The PDK used here is IHP SG13G2 with a modified .lib file: the timing, capacitance and power values were changed, while the .lef, .gds and wire RC files are unchanged. All results below are for the modified .lib, and differ from what the original PDK gives.

### src/rtl/ulpi_reg_sequencer.sv
// ulpi_reg_sequencer
//   Owns the ULPI PHY register-access port. After READY rises it writes
//   FUNC_CTRL and OTG_CTRL, reads both back and verifies them, retrying
//   failed, timed-out or mismatched accesses. Once configured it forwards
//   single register accesses from one user requester, one at a time.
//
// Ports
//   CLK_60M, NRST_A_USB          : ULPI clock, async active-low reset
//   READY                        : ULPI link ready (low = PHY unusable)
//   REG_EN/RW/ADDR/DATA_I        : access strobe and fields to the ULPI core
//   REG_DATA_O/REG_DONE/REG_FAIL : access result from the ULPI core
//   USR_REQ/RW/ADDR/WDATA        : user request (level, held until USR_ACK)
//   USR_ACK/USR_ERR/USR_RDATA    : user completion pulse, error, read data
//   CFG_DONE/CFG_ERR/CFG_STEP    : configuration status
//   DBG_STATE                    : current FSM state, for observation only
//
// Handshake: REG_EN is a one-cycle strobe; REG_RW/ADDR/DATA_I are valid on the
// strobe cycle and stay stable until REG_DONE or REG_FAIL. USR_REQ is a level
// that the requester holds until the one-cycle USR_ACK; USR_ERR and USR_RDATA
// are meaningful on the USR_ACK cycle.
module ulpi_reg_sequencer #(
  parameter logic [5:0]  FUNC_CTRL_ADDR = 6'h04,
  parameter logic [5:0]  OTG_CTRL_ADDR  = 6'h0A,
  parameter logic [7:0]  FUNC_CTRL_VAL  = 8'h41,
  parameter logic [7:0]  OTG_CTRL_VAL   = 8'h06,
  parameter int unsigned MAX_RETRY      = 3,
  parameter int unsigned TIMEOUT        = 255
) (
  input  logic       CLK_60M,
  input  logic       NRST_A_USB,
  input  logic       READY,
  output logic       REG_EN,
  output logic       REG_RW,
  output logic [5:0] REG_ADDR,
  output logic [7:0] REG_DATA_I,
  input  logic [7:0] REG_DATA_O,
  input  logic       REG_DONE,
  input  logic       REG_FAIL,
  input  logic       USR_REQ,
  input  logic       USR_RW,
  input  logic [5:0] USR_ADDR,
  input  logic [7:0] USR_WDATA,
  output logic       USR_ACK,
  output logic       USR_ERR,
  output logic [7:0] USR_RDATA,
  output logic       CFG_DONE,
  output logic       CFG_ERR,
  output logic [1:0] CFG_STEP,
  output logic [3:0] DBG_STATE
);

  localparam int unsigned TW = $clog2(TIMEOUT + 1);
  localparam int unsigned RW = (MAX_RETRY > 0) ? $clog2(MAX_RETRY + 1) : 1;
  localparam logic [TW-1:0] TIMER_MAX = TW'(TIMEOUT);
  localparam logic [RW-1:0] RETRY_MAX = RW'(MAX_RETRY);

  typedef enum logic [3:0] {
    S_WAIT_READY, S_ISSUE, S_WAIT, S_CHECK, S_RETRY,
    S_CONFIGURED, S_UISSUE, S_UWAIT, S_ERROR
  } state_e;

  state_e        state_q, state_d;
  logic [1:0]    step_q, step_d;
  logic [RW-1:0] retry_q, retry_d;
  logic [TW-1:0] timer_q, timer_d;
  logic          rewrite_q, rewrite_d;  // current write step is a re-write after a bad read-back
  logic          match_q, match_d;      // read-back result, captured with REG_DONE
  logic          reg_en_q, reg_en_d;
  logic          reg_rw_q, reg_rw_d;
  logic [5:0]    reg_addr_q, reg_addr_d;
  logic [7:0]    reg_wdata_q, reg_wdata_d;
  logic          usr_ack_q, usr_ack_d;
  logic          usr_err_q, usr_err_d;
  logic [7:0]    usr_rdata_q, usr_rdata_d;
  logic          cfg_done_q, cfg_done_d;
  logic          cfg_err_q, cfg_err_d;
  logic [7:0]    exp_val;

  always_comb begin
    state_d     = state_q;
    step_d      = step_q;
    retry_d     = retry_q;
    timer_d     = timer_q;
    rewrite_d   = rewrite_q;
    match_d     = match_q;
    reg_en_d    = 1'b0;
    reg_rw_d    = reg_rw_q;
    reg_addr_d  = reg_addr_q;
    reg_wdata_d = reg_wdata_q;
    usr_ack_d   = 1'b0;
    usr_err_d   = 1'b0;
    usr_rdata_d = usr_rdata_q;
    cfg_done_d  = cfg_done_q;
    cfg_err_d   = cfg_err_q;
    exp_val     = step_q[0] ? OTG_CTRL_VAL : FUNC_CTRL_VAL;

    if (!READY) begin
      state_d    = S_WAIT_READY;
      step_d     = '0;
      retry_d    = '0;
      timer_d    = '0;
      rewrite_d  = 1'b0;
      cfg_done_d = 1'b0;
      cfg_err_d  = 1'b0;
      if (state_q == S_UISSUE || state_q == S_UWAIT) begin
        usr_ack_d = 1'b1;
        usr_err_d = 1'b1;
      end
    end else begin
      case (state_q)
        S_WAIT_READY: state_d = S_ISSUE;
        S_ISSUE: begin
          timer_d = '0;
          state_d = S_WAIT;
        end
        S_WAIT: begin
          if (REG_DONE) begin
            match_d = (REG_DATA_O == exp_val);
            state_d = S_CHECK;
          end else if (REG_FAIL || timer_q == TIMER_MAX) begin
            state_d = S_RETRY;
          end else begin
            timer_d = timer_q + TW'(1);
          end
        end
        S_CHECK: begin
          if (!step_q[1]) begin
            // A re-write goes straight back to the read that failed and
            // keeps the retry count, so a persistent mismatch exhausts it.
            if (rewrite_q) begin
              step_d    = step_q + 2'd2;
              rewrite_d = 1'b0;
            end else begin
              step_d  = step_q + 2'd1;
              retry_d = '0;
            end
            state_d = S_ISSUE;
          end else if (match_q) begin
            retry_d = '0;
            if (step_q == 2'd3) begin
              state_d    = S_CONFIGURED;
              cfg_done_d = 1'b1;
            end else begin
              step_d  = step_q + 2'd1;
              state_d = S_ISSUE;
            end
          end else begin
            step_d    = step_q - 2'd2;
            rewrite_d = 1'b1;
            state_d   = S_RETRY;
          end
        end
        S_RETRY: begin
          if (retry_q == RETRY_MAX) begin
            state_d   = S_ERROR;
            cfg_err_d = 1'b1;
          end else begin
            retry_d = retry_q + RW'(1);
            state_d = S_ISSUE;
          end
        end
        // USR_REQ is still high on the USR_ACK cycle; ack_q blocks a re-issue.
        S_CONFIGURED: if (USR_REQ && !usr_ack_q) state_d = S_UISSUE;
        S_UISSUE: begin
          timer_d = '0;
          state_d = S_UWAIT;
        end
        S_UWAIT: begin
          if (REG_DONE) begin
            usr_ack_d = 1'b1;
            if (!reg_rw_q) usr_rdata_d = REG_DATA_O;
            state_d = S_CONFIGURED;
          end else if (REG_FAIL || timer_q == TIMER_MAX) begin
            usr_ack_d = 1'b1;
            usr_err_d = 1'b1;
            state_d   = S_CONFIGURED;
          end else begin
            timer_d = timer_q + TW'(1);
          end
        end
        S_ERROR: begin
          if (USR_REQ && !usr_ack_q) begin
            usr_ack_d = 1'b1;
            usr_err_d = 1'b1;
          end
        end
        default: state_d = S_WAIT_READY;
      endcase
    end

    // Fields are loaded only on entry to an issue state and then held.
    if (state_d == S_ISSUE) begin
      reg_en_d    = 1'b1;
      reg_rw_d    = ~step_d[1];
      reg_addr_d  = step_d[0] ? OTG_CTRL_ADDR : FUNC_CTRL_ADDR;
      reg_wdata_d = step_d[0] ? OTG_CTRL_VAL : FUNC_CTRL_VAL;
    end else if (state_d == S_UISSUE) begin
      reg_en_d    = 1'b1;
      reg_rw_d    = USR_RW;
      reg_addr_d  = USR_ADDR;
      reg_wdata_d = USR_WDATA;
    end
  end

  always_ff @(posedge CLK_60M or negedge NRST_A_USB) begin
    if (!NRST_A_USB) begin
      state_q     <= S_WAIT_READY;
      step_q      <= '0;
      retry_q     <= '0;
      timer_q     <= '0;
      rewrite_q   <= 1'b0;
      match_q     <= 1'b0;
      reg_en_q    <= 1'b0;
      reg_rw_q    <= 1'b0;
      reg_addr_q  <= '0;
      reg_wdata_q <= '0;
      usr_ack_q   <= 1'b0;
      usr_err_q   <= 1'b0;
      usr_rdata_q <= '0;
      cfg_done_q  <= 1'b0;
      cfg_err_q   <= 1'b0;
    end else begin
      state_q     <= state_d;
      step_q      <= step_d;
      retry_q     <= retry_d;
      timer_q     <= timer_d;
      rewrite_q   <= rewrite_d;
      match_q     <= match_d;
      reg_en_q    <= reg_en_d;
      reg_rw_q    <= reg_rw_d;
      reg_addr_q  <= reg_addr_d;
      reg_wdata_q <= reg_wdata_d;
      usr_ack_q   <= usr_ack_d;
      usr_err_q   <= usr_err_d;
      usr_rdata_q <= usr_rdata_d;
      cfg_done_q  <= cfg_done_d;
      cfg_err_q   <= cfg_err_d;
    end
  end

  assign REG_EN     = reg_en_q;
  assign REG_RW     = reg_rw_q;
  assign REG_ADDR   = reg_addr_q;
  assign REG_DATA_I = reg_wdata_q;
  assign USR_ACK    = usr_ack_q;
  assign USR_ERR    = usr_err_q;
  assign USR_RDATA  = usr_rdata_q;
  assign CFG_DONE   = cfg_done_q;
  assign CFG_ERR    = cfg_err_q;
  assign CFG_STEP   = step_q;
  assign DBG_STATE  = state_q;

endmodule
### config.mk
export PLATFORM = ihp-sg13g2
export DESIGN_NAME = ulpi_reg_sequencer
export DESIGN_NICKNAME = d
export VERILOG_FILES = /design/src/rtl/ulpi_reg_sequencer.sv
export SDC_FILE = /design/constraint.sdc
export NUM_CORES = 1
export LEC_CHECK = 0
export BUFFER_PORTS_ARGS = -buffer_cell sg13g2_buf_4
export CORE_MARGIN = 20
export CORE_UTILIZATION = 49
export DETAILED_ROUTE_END_ITERATION = 8
export LIB_FILES = /design/modified/sg13g2_stdcell_typ_1p20V_25C.lib
export PLACE_DENSITY = 0.89
export SYNTH_ARGS = -nofsm -noshare
export SYNTH_HDL_FRONTEND = slang
export SYNTH_SLANG_ARGS = --single-unit
### constraint.sdc
create_clock -name CLK_60M -period 1.92 [get_ports CLK_60M]
set_input_delay 0.096 -clock CLK_60M [delete_from_list [all_inputs] [get_ports CLK_60M]]
set_output_delay 0.096 -clock CLK_60M [all_outputs]
set_load 0.05 [all_outputs]
### ihp-sg13g2_excerpts/config.mk
# Excerpt of ihp-sg13g2/config.mk
# A value set with ?= is a default, which the design's own settings replace.
export DONT_USE_CELLS += \
sg13g2_lgcp_1 \
sg13g2_sighold \
sg13g2_slgcp_1 \
sg13g2_dfrbp_2
export CORE_MARGIN ?= 17.5
export PLACE_DENSITY ?= 0.65
export MIN_ROUTING_LAYER    ?= Metal2
export MAX_ROUTING_LAYER    ?= Metal5
### ihp-sg13g2_excerpts/tech.lef
# Excerpt of ihp-sg13g2/lef/sg13g2_tech.lef
LAYER Metal2
  TYPE ROUTING ;
  DIRECTION VERTICAL ;
  PITCH 0.48 ;
  WIDTH 0.20 ;
END Metal2
LAYER Metal3
  TYPE ROUTING ;
  DIRECTION HORIZONTAL ;
  PITCH 0.42 ;
  WIDTH 0.20 ;
END Metal3
LAYER Metal4
  TYPE ROUTING ;
  DIRECTION VERTICAL ;
  PITCH 0.48 ;
  WIDTH 0.20 ;
END Metal4
LAYER Metal5
  TYPE ROUTING ;
  DIRECTION HORIZONTAL ;
  PITCH 0.42 ;
  WIDTH 0.20 ;
END Metal5
# Excerpt of ihp-sg13g2/lef/sg13g2_stdcell.lef
SITE CoreSite
  CLASS CORE ;
  SIZE 0.48 BY 3.78 ;
END CoreSite
### ihp-sg13g2_excerpts/setRC.tcl
# Excerpt of ihp-sg13g2/setRC.tcl
# Resistance in kohm and capacitance in pF, per um of wire. Final timing uses extracted values instead.
set_layer_rc -layer Metal2 -resistance 2.53519E-03 -capacitance 1.69121E-04
set_layer_rc -layer Metal3 -resistance 1.54329E-03 -capacitance 1.82832E-04
set_layer_rc -layer Metal4 -resistance 6.31424E-04 -capacitance 1.66454E-04
set_layer_rc -layer Metal5 -resistance 6.84051E-04 -capacitance 8.57431E-05
set_wire_rc -signal -resistance 2.07259E-03 -capacitance 1.73072E-04
set_wire_rc -clock -resistance 2.48603E-03 -capacitance 1.44812E-04
### ihp-sg13g2_excerpts/modified/cells.lib
/* modified .lib: these are not the original PDK's values */
/* Excerpt of the modified library that the flow read. It holds, for a selection of cell families,
   the type with the most instances after synthesis of the first run. Some cells of the worst setup
   path after layout of the first run are included. Some of that path's arcs have their delay table,
   with only the index points near the path's slews and loads. Of an arc's conditions, only those
   that set its delay on the path are kept. Further tables are examples, with their first few index
   points only. Everything else is left out. */
/* /design/modified/sg13g2_stdcell_typ_1p20V_25C.lib (modified) */
library (sg13g2_stdcell_typ_1p20V_25C) {
  delay_model : table_lookup;
  capacitive_load_unit (1,pf);
  leakage_power_unit : "1pW";
  time_unit : "1ns";
  voltage_unit : "1V";
  input_threshold_pct_fall : 50;
  input_threshold_pct_rise : 50;
  nom_voltage : 1.2;
  output_threshold_pct_fall : 50;
  output_threshold_pct_rise : 50;
  slew_lower_threshold_pct_fall : 20;
  slew_lower_threshold_pct_rise : 20;
  slew_upper_threshold_pct_fall : 80;
  slew_upper_threshold_pct_rise : 80;
  power_lut_template (POWER_7x7ds1) {
    variable_1 : input_transition_time;
    variable_2 : total_output_net_capacitance;
  }
  lu_table_template (TIMING_DELAY_7x7ds1) {
    variable_1 : input_net_transition;
    variable_2 : total_output_net_capacitance;
  }
  power_lut_template (passive_POWER_7x1ds1) {
    variable_1 : input_transition_time;
  }
  cell (sg13g2_a21o_1) {
    area : 12.7008;
    cell_leakage_power : 101.309;
    pin (X) {
      direction : "output";
      function : "((A1*A2)+B1)";
      max_capacitance : 0.3;
      internal_power () {
        related_pin : "B1";
        rise_power (POWER_7x7ds1) {
          index_1 ("0.0186, 0.0966");
          index_2 ("0.001, 0.0234");
          values ( \
            "0.00528143, 0.00563309", \
            "0.00498057, 0.00527902" \
          );
        }
      }
    }
    pin (A1) {
      direction : "input";
      capacitance : 0.00252735;
      rise_capacitance : 0.00252028;
      fall_capacitance : 0.00253443;
    }
    pin (A2) {
      direction : "input";
      capacitance : 0.00261083;
      rise_capacitance : 0.00265179;
      fall_capacitance : 0.00256985;
    }
    pin (B1) {
      direction : "input";
      capacitance : 0.00244742;
      rise_capacitance : 0.00250724;
      fall_capacitance : 0.0023876;
    }
  }
  cell (sg13g2_a221oi_1) {
    area : 14.5152;
    pin (Y) {
      direction : "output";
      function : "!((A1*A2)+(B1*B2)+C1)";
      max_capacitance : 0.3;
      timing () {
        related_pin : "B1";
        timing_sense : negative_unate;
        timing_type : combinational;
        when : "(A1 * !A2 * B2 * !C1)";
        cell_rise (TIMING_DELAY_7x7ds1) {
          index_1 ("0.0186, 0.0966, 0.174");
          index_2 ("0.001, 0.0234, 0.039");
          values ( \
            "0.127884, 0.396951, 0.581275", \
            "0.163621, 0.436773, 0.621897", \
            "0.189725, 0.471569, 0.657157" \
          );
        }
      }
    }
    pin (A1) {
      direction : "input";
      capacitance : 0.00275889;
      rise_capacitance : 0.00273536;
      fall_capacitance : 0.00278242;
    }
    pin (A2) {
      direction : "input";
      capacitance : 0.0027923;
      rise_capacitance : 0.00283721;
      fall_capacitance : 0.0027474;
    }
    pin (B1) {
      direction : "input";
      capacitance : 0.00271981;
      rise_capacitance : 0.00271208;
      fall_capacitance : 0.00272755;
    }
    pin (B2) {
      direction : "input";
      capacitance : 0.00280915;
      rise_capacitance : 0.00286928;
      fall_capacitance : 0.00274902;
    }
    pin (C1) {
      direction : "input";
      capacitance : 0.00265599;
      rise_capacitance : 0.00272803;
      fall_capacitance : 0.00258394;
    }
  }
  cell (sg13g2_and3_1) {
    area : 12.7008;
    cell_leakage_power : 90.9304;
    pin (X) {
      direction : "output";
      function : "(A*B*C)";
      max_capacitance : 0.3;
      timing () {
        related_pin : "A";
        timing_sense : positive_unate;
        timing_type : combinational;
        cell_rise (TIMING_DELAY_7x7ds1) {
          index_1 ("0.0186, 0.0966");
          index_2 ("0.001, 0.0234");
          values ( \
            "0.112376, 0.206885", \
            "0.152125, 0.247273" \
          );
        }
      }
    }
    pin (A) {
      direction : "input";
      capacitance : 0.00258643;
      rise_capacitance : 0.00257917;
      fall_capacitance : 0.00259369;
    }
    pin (B) {
      direction : "input";
      capacitance : 0.0025647;
      rise_capacitance : 0.00260766;
      fall_capacitance : 0.00252174;
    }
    pin (C) {
      direction : "input";
      capacitance : 0.00257293;
      rise_capacitance : 0.00262814;
      fall_capacitance : 0.00251772;
    }
  }
  cell (sg13g2_buf_1) {
    area : 7.2576;
    cell_leakage_power : 45.23;
    pin (X) {
      direction : "output";
      function : "A";
      max_capacitance : 0.3;
      timing () {
        related_pin : "A";
        timing_sense : positive_unate;
        timing_type : combinational;
        cell_rise (TIMING_DELAY_7x7ds1) {
          index_1 ("0.0186, 0.0966, 0.174");
          index_2 ("0.001, 0.0234, 0.039");
          values ( \
            "0.0501979, 0.116468, 0.16048", \
            "0.083804, 0.15072, 0.194804", \
            "0.104826, 0.172487, 0.216486" \
          );
        }
      }
    }
    pin (A) {
      direction : "input";
      capacitance : 0.00192388;
      rise_capacitance : 0.00194882;
      fall_capacitance : 0.00189894;
    }
  }
  cell (sg13g2_dfrbpq_1) {
    area : 48.9888;
    cell_leakage_power : 275.679;
    pin (Q) {
      direction : "output";
      function : "IQ";
      max_capacitance : 0.3;
    }
    pin (CLK) {
      direction : "input";
      capacitance : 0.00243732;
      rise_capacitance : 0.00261303;
      fall_capacitance : 0.00223232;
      internal_power () {
        rise_power (passive_POWER_7x1ds1) {
          index_1 ("0.0186, 0.0966, 0.174");
          values ( \
            "0.0117096, 0.0113001, 0.0113281" \
          );
        }
      }
    }
    pin (D) {
      direction : "input";
      capacitance : 0.00124927;
      rise_capacitance : 0.00124039;
      fall_capacitance : 0.00125815;
    }
    pin (RESET_B) {
      direction : "input";
      capacitance : 0.00447626;
      rise_capacitance : 0.004485;
      fall_capacitance : 0.00446897;
    }
    ff (IQ,IQN) {
      clear : "RESET_B'";
      clocked_on : "CLK";
      next_state : "D";
    }
  }
  cell (sg13g2_dfrbpq_2) {
    area : 50.8032;
    pin (Q) {
      direction : "output";
      function : "IQ";
      max_capacitance : 0.6;
      timing () {
        related_pin : "CLK";
        timing_sense : non_unate;
        timing_type : rising_edge;
        cell_fall (TIMING_DELAY_7x7ds1) {
          index_1 ("0.0186, 0.0966");
          index_2 ("0.001, 0.0468, 0.078");
          values ( \
            "0.218503, 0.300211, 0.346139", \
            "0.267729, 0.349343, 0.39532" \
          );
        }
      }
    }
    pin (CLK) {
      direction : "input";
      capacitance : 0.00244557;
      rise_capacitance : 0.00262158;
      fall_capacitance : 0.00224022;
    }
    pin (D) {
      direction : "input";
      capacitance : 0.00125249;
      rise_capacitance : 0.00124373;
      fall_capacitance : 0.00126125;
    }
    pin (RESET_B) {
      direction : "input";
      capacitance : 0.00451503;
      rise_capacitance : 0.00452415;
      fall_capacitance : 0.00450744;
    }
    ff (IQ,IQN) {
      clear : "RESET_B'";
      clocked_on : "CLK";
      next_state : "D";
    }
  }
  cell (sg13g2_inv_1) {
    area : 5.4432;
    cell_leakage_power : 47.8824;
    pin (Y) {
      direction : "output";
      function : "!(A)";
      max_capacitance : 0.3;
      timing () {
        related_pin : "A";
        timing_sense : negative_unate;
        timing_type : combinational;
        cell_rise (TIMING_DELAY_7x7ds1) {
          index_1 ("0.0186, 0.0966");
          index_2 ("0.001, 0.0234, 0.039");
          values ( \
            "0.0240607, 0.0993294, 0.14992", \
            "0.0466051, 0.149033, 0.20164" \
          );
        }
      }
    }
    pin (A) {
      direction : "input";
      capacitance : 0.00237998;
      rise_capacitance : 0.00242294;
      fall_capacitance : 0.00233704;
    }
  }
  cell (sg13g2_mux2_1) {
    area : 18.144;
    cell_leakage_power : 93.6088;
    pin (X) {
      direction : "output";
      function : "(!S*A0)+(S*A1)";
      max_capacitance : 0.3;
      internal_power () {
        related_pin : "S";
        rise_power (POWER_7x7ds1) {
          index_1 ("0.0186, 0.0966, 0.174");
          index_2 ("0.001, 0.0234, 0.039");
          values ( \
            "0.00744295, 0.00775504, 0.00777759", \
            "0.00736805, 0.00766432, 0.00771221", \
            "0.00734247, 0.00758068, 0.00763119" \
          );
        }
      }
    }
    pin (A0) {
      direction : "input";
      capacitance : 0.00278055;
      rise_capacitance : 0.00282301;
      fall_capacitance : 0.00273808;
    }
    pin (A1) {
      direction : "input";
      capacitance : 0.00288461;
      rise_capacitance : 0.0029269;
      fall_capacitance : 0.00284232;
    }
    pin (S) {
      direction : "input";
      capacitance : 0.00505031;
      rise_capacitance : 0.00509659;
      fall_capacitance : 0.00500403;
    }
  }
  cell (sg13g2_mux2_2) {
    area : 19.9584;
    pin (X) {
      direction : "output";
      function : "(!S*A0)+(S*A1)";
      max_capacitance : 0.6;
      timing () {
        related_pin : "A0";
        timing_sense : positive_unate;
        timing_type : combinational;
        cell_fall (TIMING_DELAY_7x7ds1) {
          index_1 ("0.0186, 0.0966, 0.174");
          index_2 ("0.001, 0.0468");
          values ( \
            "0.18775, 0.328987", \
            "0.240949, 0.382552", \
            "0.28517, 0.430147" \
          );
        }
      }
    }
    pin (A0) {
      direction : "input";
      capacitance : 0.00277208;
      rise_capacitance : 0.00281155;
      fall_capacitance : 0.0027326;
    }
    pin (A1) {
      direction : "input";
      capacitance : 0.00287527;
      rise_capacitance : 0.00291488;
      fall_capacitance : 0.00283566;
    }
    pin (S) {
      direction : "input";
      capacitance : 0.00504218;
      rise_capacitance : 0.0050886;
      fall_capacitance : 0.00499575;
    }
  }
  cell (sg13g2_nand2_1) {
    area : 7.2576;
    cell_leakage_power : 36.5605;
    pin (Y) {
      direction : "output";
      function : "!(A*B)";
      max_capacitance : 0.3;
      timing () {
        related_pin : "A";
        timing_sense : negative_unate;
        timing_type : combinational;
        cell_rise (TIMING_DELAY_7x7ds1) {
          index_1 ("0.0186, 0.0966, 0.174");
          index_2 ("0.001, 0.0234, 0.039");
          values ( \
            "0.0293062, 0.11205, 0.167824", \
            "0.0563802, 0.167072, 0.224835", \
            "0.0698913, 0.210667, 0.27533" \
          );
        }
      }
    }
    pin (A) {
      direction : "input";
      capacitance : 0.00288593;
      rise_capacitance : 0.00292764;
      fall_capacitance : 0.00284422;
    }
    pin (B) {
      direction : "input";
      capacitance : 0.00297812;
      rise_capacitance : 0.00309603;
      fall_capacitance : 0.0028602;
    }
  }
  cell (sg13g2_nor2_1) {
    area : 7.2576;
    cell_leakage_power : 29.0232;
    pin (Y) {
      direction : "output";
      function : "!(A+B)";
      max_capacitance : 0.3;
    }
    pin (A) {
      direction : "input";
      capacitance : 0.00270621;
      rise_capacitance : 0.00268084;
      fall_capacitance : 0.00273157;
    }
    pin (B) {
      direction : "input";
      capacitance : 0.00259796;
      rise_capacitance : 0.00266357;
      fall_capacitance : 0.00253235;
    }
  }
  cell (sg13g2_nor4_1) {
    area : 10.8864;
    pin (Y) {
      direction : "output";
      function : "!(A+B+C+D)";
      max_capacitance : 0.3;
      timing () {
        related_pin : "A";
        timing_sense : negative_unate;
        timing_type : combinational;
        cell_rise (TIMING_DELAY_7x7ds1) {
          index_1 ("0.0186, 0.0966");
          index_2 ("0.001, 0.0234, 0.039");
          values ( \
            "0.150631, 0.497383, 0.735761", \
            "0.183509, 0.531275, 0.770257" \
          );
        }
      }
    }
    pin (A) {
      direction : "input";
      capacitance : 0.00265821;
      rise_capacitance : 0.00262764;
      fall_capacitance : 0.00268877;
    }
    pin (B) {
      direction : "input";
      capacitance : 0.00267267;
      rise_capacitance : 0.00266454;
      fall_capacitance : 0.00268079;
    }
    pin (C) {
      direction : "input";
      capacitance : 0.00264537;
      rise_capacitance : 0.00265769;
      fall_capacitance : 0.00263305;
    }
    pin (D) {
      direction : "input";
      capacitance : 0.00252101;
      rise_capacitance : 0.00260277;
      fall_capacitance : 0.00243925;
    }
  }
  cell (sg13g2_o21ai_1) {
    area : 9.072;
    cell_leakage_power : 72.1848;
    pin (Y) {
      direction : "output";
      function : "!((A1+A2)*B1)";
      max_capacitance : 0.3;
      timing () {
        related_pin : "A2";
        timing_sense : negative_unate;
        timing_type : combinational;
        cell_fall (TIMING_DELAY_7x7ds1) {
          index_1 ("0.0186, 0.0966");
          index_2 ("0.001, 0.0234");
          values ( \
            "0.0353902, 0.120306", \
            "0.056309, 0.151867" \
          );
        }
      }
    }
    pin (A1) {
      direction : "input";
      capacitance : 0.00242752;
      rise_capacitance : 0.00249421;
      fall_capacitance : 0.00236082;
    }
    pin (A2) {
      direction : "input";
      capacitance : 0.00240523;
      rise_capacitance : 0.00253983;
      fall_capacitance : 0.00227064;
    }
    pin (B1) {
      direction : "input";
      capacitance : 0.00231093;
      rise_capacitance : 0.00237573;
      fall_capacitance : 0.00224614;
    }
  }
  cell (sg13g2_or2_1) {
    area : 9.072;
    cell_leakage_power : 60.8944;
    pin (X) {
      direction : "output";
      function : "(A+B)";
      max_capacitance : 0.3;
      timing () {
        related_pin : "A";
        timing_sense : positive_unate;
        timing_type : combinational;
        cell_rise (TIMING_DELAY_7x7ds1) {
          index_1 ("0.0186, 0.0966");
          index_2 ("0.001, 0.0234, 0.039");
          values ( \
            "0.0636944, 0.138245, 0.187325", \
            "0.105689, 0.180832, 0.229971" \
          );
        }
      }
    }
    pin (A) {
      direction : "input";
      capacitance : 0.00192563;
      rise_capacitance : 0.00191825;
      fall_capacitance : 0.00193299;
    }
    pin (B) {
      direction : "input";
      capacitance : 0.00179175;
      rise_capacitance : 0.00183219;
      fall_capacitance : 0.00175131;
    }
  }
  cell (sg13g2_xor2_1) {
    area : 14.5152;
    cell_leakage_power : 96.1048;
    pin (X) {
      direction : "output";
      function : "(A^B)";
      max_capacitance : 0.3;
      timing () {
        related_pin : "A";
        timing_sense : non_unate;
        timing_type : combinational;
        cell_rise (TIMING_DELAY_7x7ds1) {
          index_1 ("0.0186, 0.0966, 0.174");
          index_2 ("0.001, 0.0234, 0.039");
          values ( \
            "0.0892638, 0.289814, 0.42717", \
            "0.132756, 0.340126, 0.477929", \
            "0.159372, 0.382478, 0.521434" \
          );
        }
      }
    }
    pin (A) {
      direction : "input";
      capacitance : 0.00580272;
      rise_capacitance : 0.00587179;
      fall_capacitance : 0.00573365;
    }
    pin (B) {
      direction : "input";
      capacitance : 0.00518697;
      rise_capacitance : 0.00526894;
      fall_capacitance : 0.00510499;
    }
  }
}
Results with the modified .lib:
# == Cells and area after synthesis of the first run, for the excerpt's cell types ==
# synth_cells_by_type
cell,n,area_um2
dfrbpq_1,46,2253.5
nor2_1,20,145.2
inv_1,20,108.9
o21ai_1,15,136.1
a21o_1,13,165.1
mux2_1,11,199.6
nand2_1,11,79.8
and3_1,9,114.3
a221oi_1,7,101.6
nor4_1,6,65.3
buf_1,6,43.5
xor2_1,5,72.6
or2_1,4,36.3
mux2_2,1,20.0
types not in the excerpt (18),75,807.2
all cells,249,4348.9

# == Cell delays on the worst setup path of the routed design of the first run ==
# Extracted parasitics: loads include the wires, and delays are computed at the effective capacitance, not at the whole load.
# layout_path_start
kind,reg2reg
launch_clk_at_ns,0.2264
# layout_arcs
cell,pins,edges,input_wire_delay_ns,input_transition_ns,fanout,output_load_pF,cell_delay_ns,out_arrival_ns
dfrbpq_2,CLK -> Q,rise -> fall,0.0000,0.0434,5,0.0206,0.2688,0.4952
buf_1,A -> X,fall -> fall,0.0004,0.0578,5,0.0280,0.1363,0.6318
nor4_1,A -> Y,fall -> rise,0.0006,0.0936,2,0.0071,0.2770,0.9094
a21o_1,A1 -> X,rise -> rise,0.0000,0.2362,2,0.0120,0.2582,1.1677
buf_1,A -> X,rise -> rise,0.0001,0.0871,3,0.0108,0.1088,1.2766
o21ai_1,A2 -> Y,rise -> fall,0.0000,0.0542,3,0.0126,0.0916,1.3682
mux2_2,A0 -> X,fall -> fall,0.0001,0.0830,5,0.0232,0.3000,1.6683
buf_2,A -> X,fall -> fall,0.0003,0.1061,4,0.0143,0.1197,1.7882
a221oi_1,B1 -> Y,fall -> rise,0.0001,0.0367,1,0.0020,0.1477,1.9361
# layout_capture
t_arrival_ns,1.9361
required_ns,1.9590
path_slack_ns,0.0230

Results with the modified .lib:
==> impl_metrics.env, run 1 <==
export IMPL_outcome="completed"
export IMPL_drt_iter0_markers=117
export IMPL_cp_max_fo=5
export IMPL_cts_buffers=9
export IMPL_synthCells=249
export IMPL_hold_class="input port to flop"
export IMPL_vias_per_cell=5.89
export IMPL_slowest_delay_ns=0.30
export IMPL_core_area_um2=8490
export IMPL_crit_family="compound AO/OA/AOI/OAI gates"
export IMPL_place_ws_ns=-0.238
export IMPL_routed_wl_um=9480
export IMPL_hold_viol=0
export IMPL_drv_fanout=0
export IMPL_dr_pass1_iters=4
export IMPL_cts_tree="done"
export IMPL_synth_top_area_share_pct=51.8
export IMPL_critPathKind="flop to flop"
export IMPL_dp_final_hpwl_um=7460
export IMPL_p_seq_share_pct=57.5
export IMPL_crit_slowest_cell="mux2_2"
export IMPL_finalClockSkew_ns=0.00807
export IMPL_antenna_found_initial=0
export IMPL_critical_path_most_common_cell="buf_1"
export IMPL_timing_reg2reg_setup_slack_ns=0.02
export IMPL_cts_root_buf="buf_4"
export IMPL_relSlewSlack_pct=84.9
export IMPL_holdPathEnd="REG_RW$_DFFE_PN0P_"
export IMPL_cp_data_arrival_time_ns=1.94
export IMPL_crit_chain="buf_1 > nor4_1 > a21o_1 > buf_1 > o21ai_1 > mux2_2 > buf_2 > a221oi_1"
export IMPL_p_switching_mw=0.740
export IMPL_vias=2255
export IMPL_portBuffers=62
export IMPL_startpoint_type="flop"
export IMPL_fp_dieH_um=134
export IMPL_period_share_pct=98.8
export IMPL_clk_pin_slew_ns=0.05
export IMPL_drv_cap=0
export IMPL_dieWidth_um=134
export IMPL_grt_pass1_wl_um=14400
export IMPL_drive_gt1_share_pct=24.0
export IMPL_diodes=0
export IMPL_combPwrFrac_pct=28.7
export IMPL_r2r_end="REG_ADDR[3]$_DFFE_PN0P_"
export IMPL_clockBufferDepth=2
export IMPL_hold_start="USR_RW"
export IMPL_drc=0
export IMPL_tightestPinTransition_ns=0.379
export IMPL_detail_route_antenna_nets=0
export IMPL_post_route_min_period_ns=1.90
export IMPL_ir_worst_vdd_mv=2.89
export IMPL_yosysTopAreaCell="dfrbpq_1"
export IMPL_leakagePower_nw=112
export IMPL_netlist_area_um2=4350
export IMPL_grt_overflow_total=0
export IMPL_grt_pass1_vias=2237
export IMPL_clk_latency_ns=0.23
export IMPL_timing_rr_start="DBG_STATE[3]$_DFF_PN0_"
export IMPL_critPathCaptureType="flop"
export IMPL_power_share_clock_pct=13.8
export IMPL_reg2reg_depth=8
export IMPL_synth_top_cells_by_count="46 x dfrbpq_1, 20 x inv_1, 20 x nor2_1"
export IMPL_track_usage_pct=7.23
export IMPL_nets=407
export IMPL_routabilityCongestion=0.518
export IMPL_rows=24
export IMPL_setup_slack_ns=0.0230
export IMPL_synth_ff_type="dfrbpq_1"
export IMPL_synth_fp_nets=278
export IMPL_min_path_cells=3
export IMPL_final_area_um2=5820
export IMPL_ys_types=32
export IMPL_syn_to_final_growth_pct=33.8
export IMPL_yosysMostFrequentCell="dfrbpq_1"
export IMPL_max_freq_mhz=527
export IMPL_synth_top_cells_by_area="dfrbpq_1 52%, mux2_1 4.6%, a21o_1 3.8%, nor2_1 3.3%, o21ai_1 3.1%"
export IMPL_power_density_nw_per_um2=477
export IMPL_io_pins=63
export IMPL_cp_data_required_time_ns=1.96
export IMPL_ys_seq_elements=46
export IMPL_wl_per_cell_um=24.7
export IMPL_yosysSeqAreaShare_pct=51.8
export IMPL_drv_slew=0
export IMPL_die_area_um2=18000
export IMPL_cp_buffers_inverters=3
export IMPL_swShare_pct=26.7
export IMPL_power_internal_mw=2.04
export IMPL_cts_sinks=46
export IMPL_setup_viol=0
export IMPL_grt_max_degree=9
export IMPL_finish_utilization_pct=68.5
export IMPL_yosysWarnings=1
export IMPL_taps=0
export IMPL_cts_htree_levels=3
export IMPL_fill_cells=399
export IMPL_initial_core_util_pct=51.2
export IMPL_postPlaceCellArea_um2=5500
export IMPL_syn_avg_cell_area_um2=17.5
## cell usage in the layout (no fill, tap or decap), types with 6 or more instances in the layout
| cell type | instances |
|---|---|
| a221oi_1 | 7 |
| nor2_1 | 18 |
| nand3_1 | 8 |
| nor3_1 | 7 |
| a22oi_1 | 6 |
| buf_1 | 69 |
| nand2_1 | 11 |
| a21oi_1 | 11 |
| nor2b_1 | 11 |
| buf_4 | 71 |
| and3_1 | 9 |
| dfrbpq_1 | 41 |
| o21ai_1 | 15 |
| a21o_1 | 13 |
| buf_2 | 6 |
| inv_1 | 22 |
| mux2_1 | 11 |
## power by group through the flow
| stage | registers [mW] | logic [mW] | clock network [mW] |
|---|---|---|---|
| CTS | 1.60 | 0.755 | 0.389 |
| global route | 1.60 | 0.850 | 0.420 |
| finish | 1.60 | 0.798 | 0.383 |
| floorplan | 1.79 | 0.282 | 0 |
| detailed placement | 1.61 | 0.742 | 0 |
| global placement | 1.61 | 0.719 | 0 |
## final cells by class
cell class | count | area [um2] | area share [%]
multi-input combinational | 169 | 1850 | 31.8
clock buffer | 14 | 167 | 2.87
timing repair buffer | 132 | 1420 | 24.4
clock inverter | 2 | 10.9 | 0.187
inverter | 20 | 109 | 1.87
sequential | 46 | 2260 | 38.9
## how the worst max path moves through the flow
stage	start	end	slack, ns	cells past startpoint
floorplan	CFG_STEP[1]$_DFF_PN0_	REG_RW$_DFFE_PN0P_	0.02	8
global placement	DBG_STATE[2]$_DFF_PN0_	REG_DATA_I[2]$_DFFE_PN0P_	-0.09	7
detailed placement	DBG_STATE[0]$_DFF_PN0_	REG_DATA_I[2]$_DFFE_PN0P_	-0.24	8
CTS	DBG_STATE[2]$_DFF_PN0_	REG_DATA_I[4]$_DFFE_PN0P_	0.007	9
global route	DBG_STATE[2]$_DFF_PN0_	REG_RW$_DFFE_PN0P_	-0.06	9
finish	DBG_STATE[3]$_DFF_PN0_	REG_ADDR[3]$_DFFE_PN0P_	0.02	8
## sequential cells by signal (all words and copies together), names as in the netlist
name,flops
REG_EN,1
USR_ERR,1
REG_DATA_I,8
rewrite_q,1
retry_q,2
USR_RDATA,8
USR_ACK,1
CFG_DONE,1
timer_q,8
REG_RW,1
CFG_STEP,2
REG_ADDR,6
DBG_STATE,4
match_q,1
CFG_ERR,1
## repair_timing
item / in CTS / in global routing
resized for setup: 2 / 8
hold buffers: 0 / 0
endpoints found under the hold margin: 0 / 0
endpoints found under the setup margin: 11 / 15
setup buffers: 1 / 12
pin swaps: 0 / 8
## worst min-delay path, cell delays in order
cell and delay, ns:
buf_4 0.06, inv_1 0.04, a221oi_1 0.08
## metal layers
| layer | up-vias | global-route usage (%) | routed length, um |
|---|---|---|---|
| Metal2 | 985 | 19.5 | 5110 |
| Metal5 | - | 0 | 0 |
| Metal1 | 1168 | - | - |
| Metal4 | 0 | 0.453 | 514 |
| Metal3 | 102 | 10.2 | 3850 |
## kinds of logic (layout without fill, tap and decap cells)
| kind of cell | Yosys count | after routing | synth area share, % |
|---|---|---|---|
| simple gates | 95 | 95 | 20.5 |
| buf+inv | 34 | 168 | 6.38 |
| compound gates | 54 | 54 | 13.6 |
| flops | 46 | 46 | 51.8 |
| mux | 12 | 12 | 5.05 |
| xor+xnor | 8 | 8 | 2.67 |
## stage by stage
stage               setup TNS, ns  cells  total power, mW  hold WS, ns
floorplan                       0    249             2.07        0.223
global placement           -0.495    354             2.33        0.326
detailed placement          -1.96    354             2.36        0.327
CTS                             0    371             2.74       0.0770
global route               -0.348    383             2.87       0.0687
finish                          0    383             2.78       0.0880
Note: power is estimated with default switching activity, not from simulation.
==> run 2, diff against run 1 <==
CORE_UTILIZATION = 54   (was 49)
PLACE_DENSITY = 0.92   (was 0.89)
clock period = 1.9 ns   (was 1.92 ns; I/O delays follow)
Results with the modified .lib:
==> run 2 against run 1 <==
  * The run now ends with setup timing unresolved
  * Power is 0.23% higher
  * Critical path depth did not move
  * Non-clock buffer count fell by 20
  * Clock power is 1% higher
  * Sequential cell count stayed put
  * Routed wire length up 0.16%
  * Critical endpoint is now REG_ADDR[1]$_DFFE_PN0P_
  * Final cell count is 5.2% lower
  * Critical path type unchanged
  * Cell area down 2.4%
  * Die area is 6.5% lower
  * First-iteration DRC count is 31% higher
==> impl_metrics.env, run 2 (synthesized netlist as in run 1, its figures left out) <==
export IMPL_outcome="finished with violations"
export IMPL_violations="setup timing"
export IMPL_die_area_um2=16800
export IMPL_grt_max_degree=9
export IMPL_drv_slew=0
export IMPL_crit_chain="xor2_1 > nor3_2 > a221oi_1 > buf_2 > or4_1 > mux2_2 > buf_1 > a221oi_1"
export IMPL_reg2reg_depth=8
export IMPL_nets=387
export IMPL_cts_buffers=9
export IMPL_wl_per_cell_um=26.1
export IMPL_rows=23
export IMPL_hold_slack_ns=0.0918
export IMPL_grt_overflow_total=0
export IMPL_setup_viol=5
export IMPL_ir_worst_vdd_mv=5.63
export IMPL_dieWidth_um=130
export IMPL_grt_pass1_wl_um=14000
export IMPL_p_seq_share_pct=58.3
export IMPL_timing_reg2reg_setup_slack_ns=-0.04
export IMPL_routabilityCongestion=0.526
export IMPL_clk_latency_ns=0.23
export IMPL_finish_utilization_pct=73.2
export IMPL_cts_tree="done"
export IMPL_antenna_found_initial=0
export IMPL_multiInputGateArea_um2=1860
export IMPL_cp_data_arrival_time_ns=1.96
export IMPL_vias_per_cell=6.14
export IMPL_diodes=0
export IMPL_final_cell_mix="71 x buf_4, 48 x buf_1, 41 x dfrbpq_1"
export IMPL_tns_ns=-0.0841
export IMPL_slowest_delay_ns=0.31
export IMPL_power_density_nw_per_um2=490
export IMPL_dp_final_hpwl_um=6960
export IMPL_r2r_end="REG_ADDR[1]$_DFFE_PN0P_"
export IMPL_setup_slack_ns=-0.0436
export IMPL_taps=0
export IMPL_drv_fanout=0
export IMPL_core_area_um2=7760
export IMPL_power_internal_mw=2.04
export IMPL_max_freq_mhz=515
export IMPL_relSlewSlack_pct=83.8
export IMPL_post_route_min_period_ns=1.94
export IMPL_clockBufferDepth=2
export IMPL_period_share_pct=102
export IMPL_syn_to_final_growth_pct=30.6
export IMPL_dr_pass1_iters=4
export IMPL_p_switching_mw=0.743
export IMPL_drv_cap=0
export IMPL_crit_start="DBG_STATE[0]$_DFF_PN0_"
export IMPL_swShare_pct=26.7
export IMPL_cts_sinks=46
export IMPL_cp_data_required_time_ns=1.92
export IMPL_hold_class="input port to asynchronous set/reset pin"
export IMPL_leakagePower_nw=91.1
export IMPL_fill_cells=334
export IMPL_crit_family="simple AND/OR/NAND/NOR gates"
export IMPL_cts_htree_levels=3
export IMPL_routed_wl_um=9490
export IMPL_cp_max_fo=8
export IMPL_final_common_cell="buf_4"
export IMPL_cp_buffers_inverters=2
export IMPL_track_usage_pct=7.34
export IMPL_critPathCaptureType="flop"
export IMPL_initial_core_util_pct=56.0
export IMPL_tightestPinTransition_ns=0.407
export IMPL_critPathKind="flop to flop"
export IMPL_io_pins=63
export IMPL_finalClockSkew_ns=0.00793
export IMPL_place_inst=330
export IMPL_regArea_um2=2260
export IMPL_power_share_clock_pct=13.9
export IMPL_clk_pin_slew_ns=0.05
export IMPL_detail_route_antenna_nets=0
export IMPL_vias=2230
export IMPL_drive_gt1_share_pct=25.6
export IMPL_hold_buffers=0
export IMPL_drc=0
export IMPL_cts_root_buf="buf_4"
export IMPL_hold_viol=0
export IMPL_startpoint_type="flop"
export IMPL_combPwrFrac_pct=27.8
export IMPL_crit_slowest_cell="dfrbpq_2"
export IMPL_final_cells=363
export IMPL_grt_pass1_vias=2188
export IMPL_portBuffers=62
export IMPL_critical_path_most_common_cell="a221oi_1"
export IMPL_fp_dieH_um=130
export IMPL_drt_iter0_markers=153
export IMPL_timing_rr_start="DBG_STATE[0]$_DFF_PN0_"
==> run 2: cell types whose count changed in the layout (fill, tap and decap cells not counted) <==
cell    delta
buf_1     -21
buf_2      +1
nor2_1     +1
nor2_2     -1
nor3_1     -1
nor3_2     +1
==> run 2: timing repair <==
item                                    in CTS  in global routing
resized for setup                            1                 10
endpoints found under the setup margin      10                 16
setup buffers                                2                 15
pin swaps                                    1                 11
==> run 2: cell type report <==
type / instances / area share (%)
flip-flops and latches: 46 / 39.8
clock inverters: 2 / 0.192
multi-input cells: 169 / 32.7
repair buffers: 112 / 22.5
clock buffers: 14 / 2.94
inverters: 20 / 1.92
==> run 2: worst max path at each step <==
stage / endpoint / slack [ns] / cells past startpoint
floorplan: REG_RW$_DFFE_PN0P_ / 0.004 / 8
global placement: REG_ADDR[0]$_DFFE_PN0P_ / 0.07 / 8
detailed placement: REG_ADDR[4]$_DFFE_PN0P_ / -0.06 / 7
CTS: REG_DATA_I[5]$_DFFE_PN0P_ / 0.006 / 8
global route: REG_ADDR[5]$_DFFE_PN0P_ / -0.21 / 9
finish: REG_ADDR[1]$_DFFE_PN0P_ / -0.04 / 8
==> run 2: through the flow <==
| stage | setup slack, ns | area, um2 | total power, mW |
|---|---|---|---|
| after floorplan | 0.00390 | 4360 | 2.09 |
| after global placement | 0.0745 | 5330 | 2.33 |
| after detailed placement | -0.0581 | 5330 | 2.35 |
| after CTS | 0.00597 | 5520 | 2.74 |
| after global routing | -0.210 | 5680 | 2.89 |
| final | -0.0436 | 5680 | 2.78 |
==> run 2: routing by layer <==
metal | GRT usage (%) | share of wire, % | wire (um) | up-vias
Metal1 | - | - | - | 1124
Metal2 | 19.8 | 53 | 5030 | 1003
Metal3 | 10.7 | 41 | 3920 | 99
Metal4 | 0.0831 | 5.7 | 537 | 4
Metal5 | 0 | 0.074 | 7 | -
==> run 2: worst reg2reg max path, stage by stage (launching register included) <==
cell      delay, ns
dfrbpq_2       0.31
xor2_1         0.23
nor3_2         0.18
a221oi_1       0.16
buf_2          0.12
or4_1          0.19
mux2_2         0.26
buf_1          0.10
a221oi_1       0.19
==> run 2: power by group through the flow <==
stage	Combinational, mW	Sequential (mW)	Clock, mW
final	0.773	1.62	0.387
after global routing	0.823	1.63	0.437
after CTS	0.729	1.62	0.394
after detailed placement	0.711	1.64	0
after global placement	0.693	1.63	0
after floorplan	0.285	1.81	0
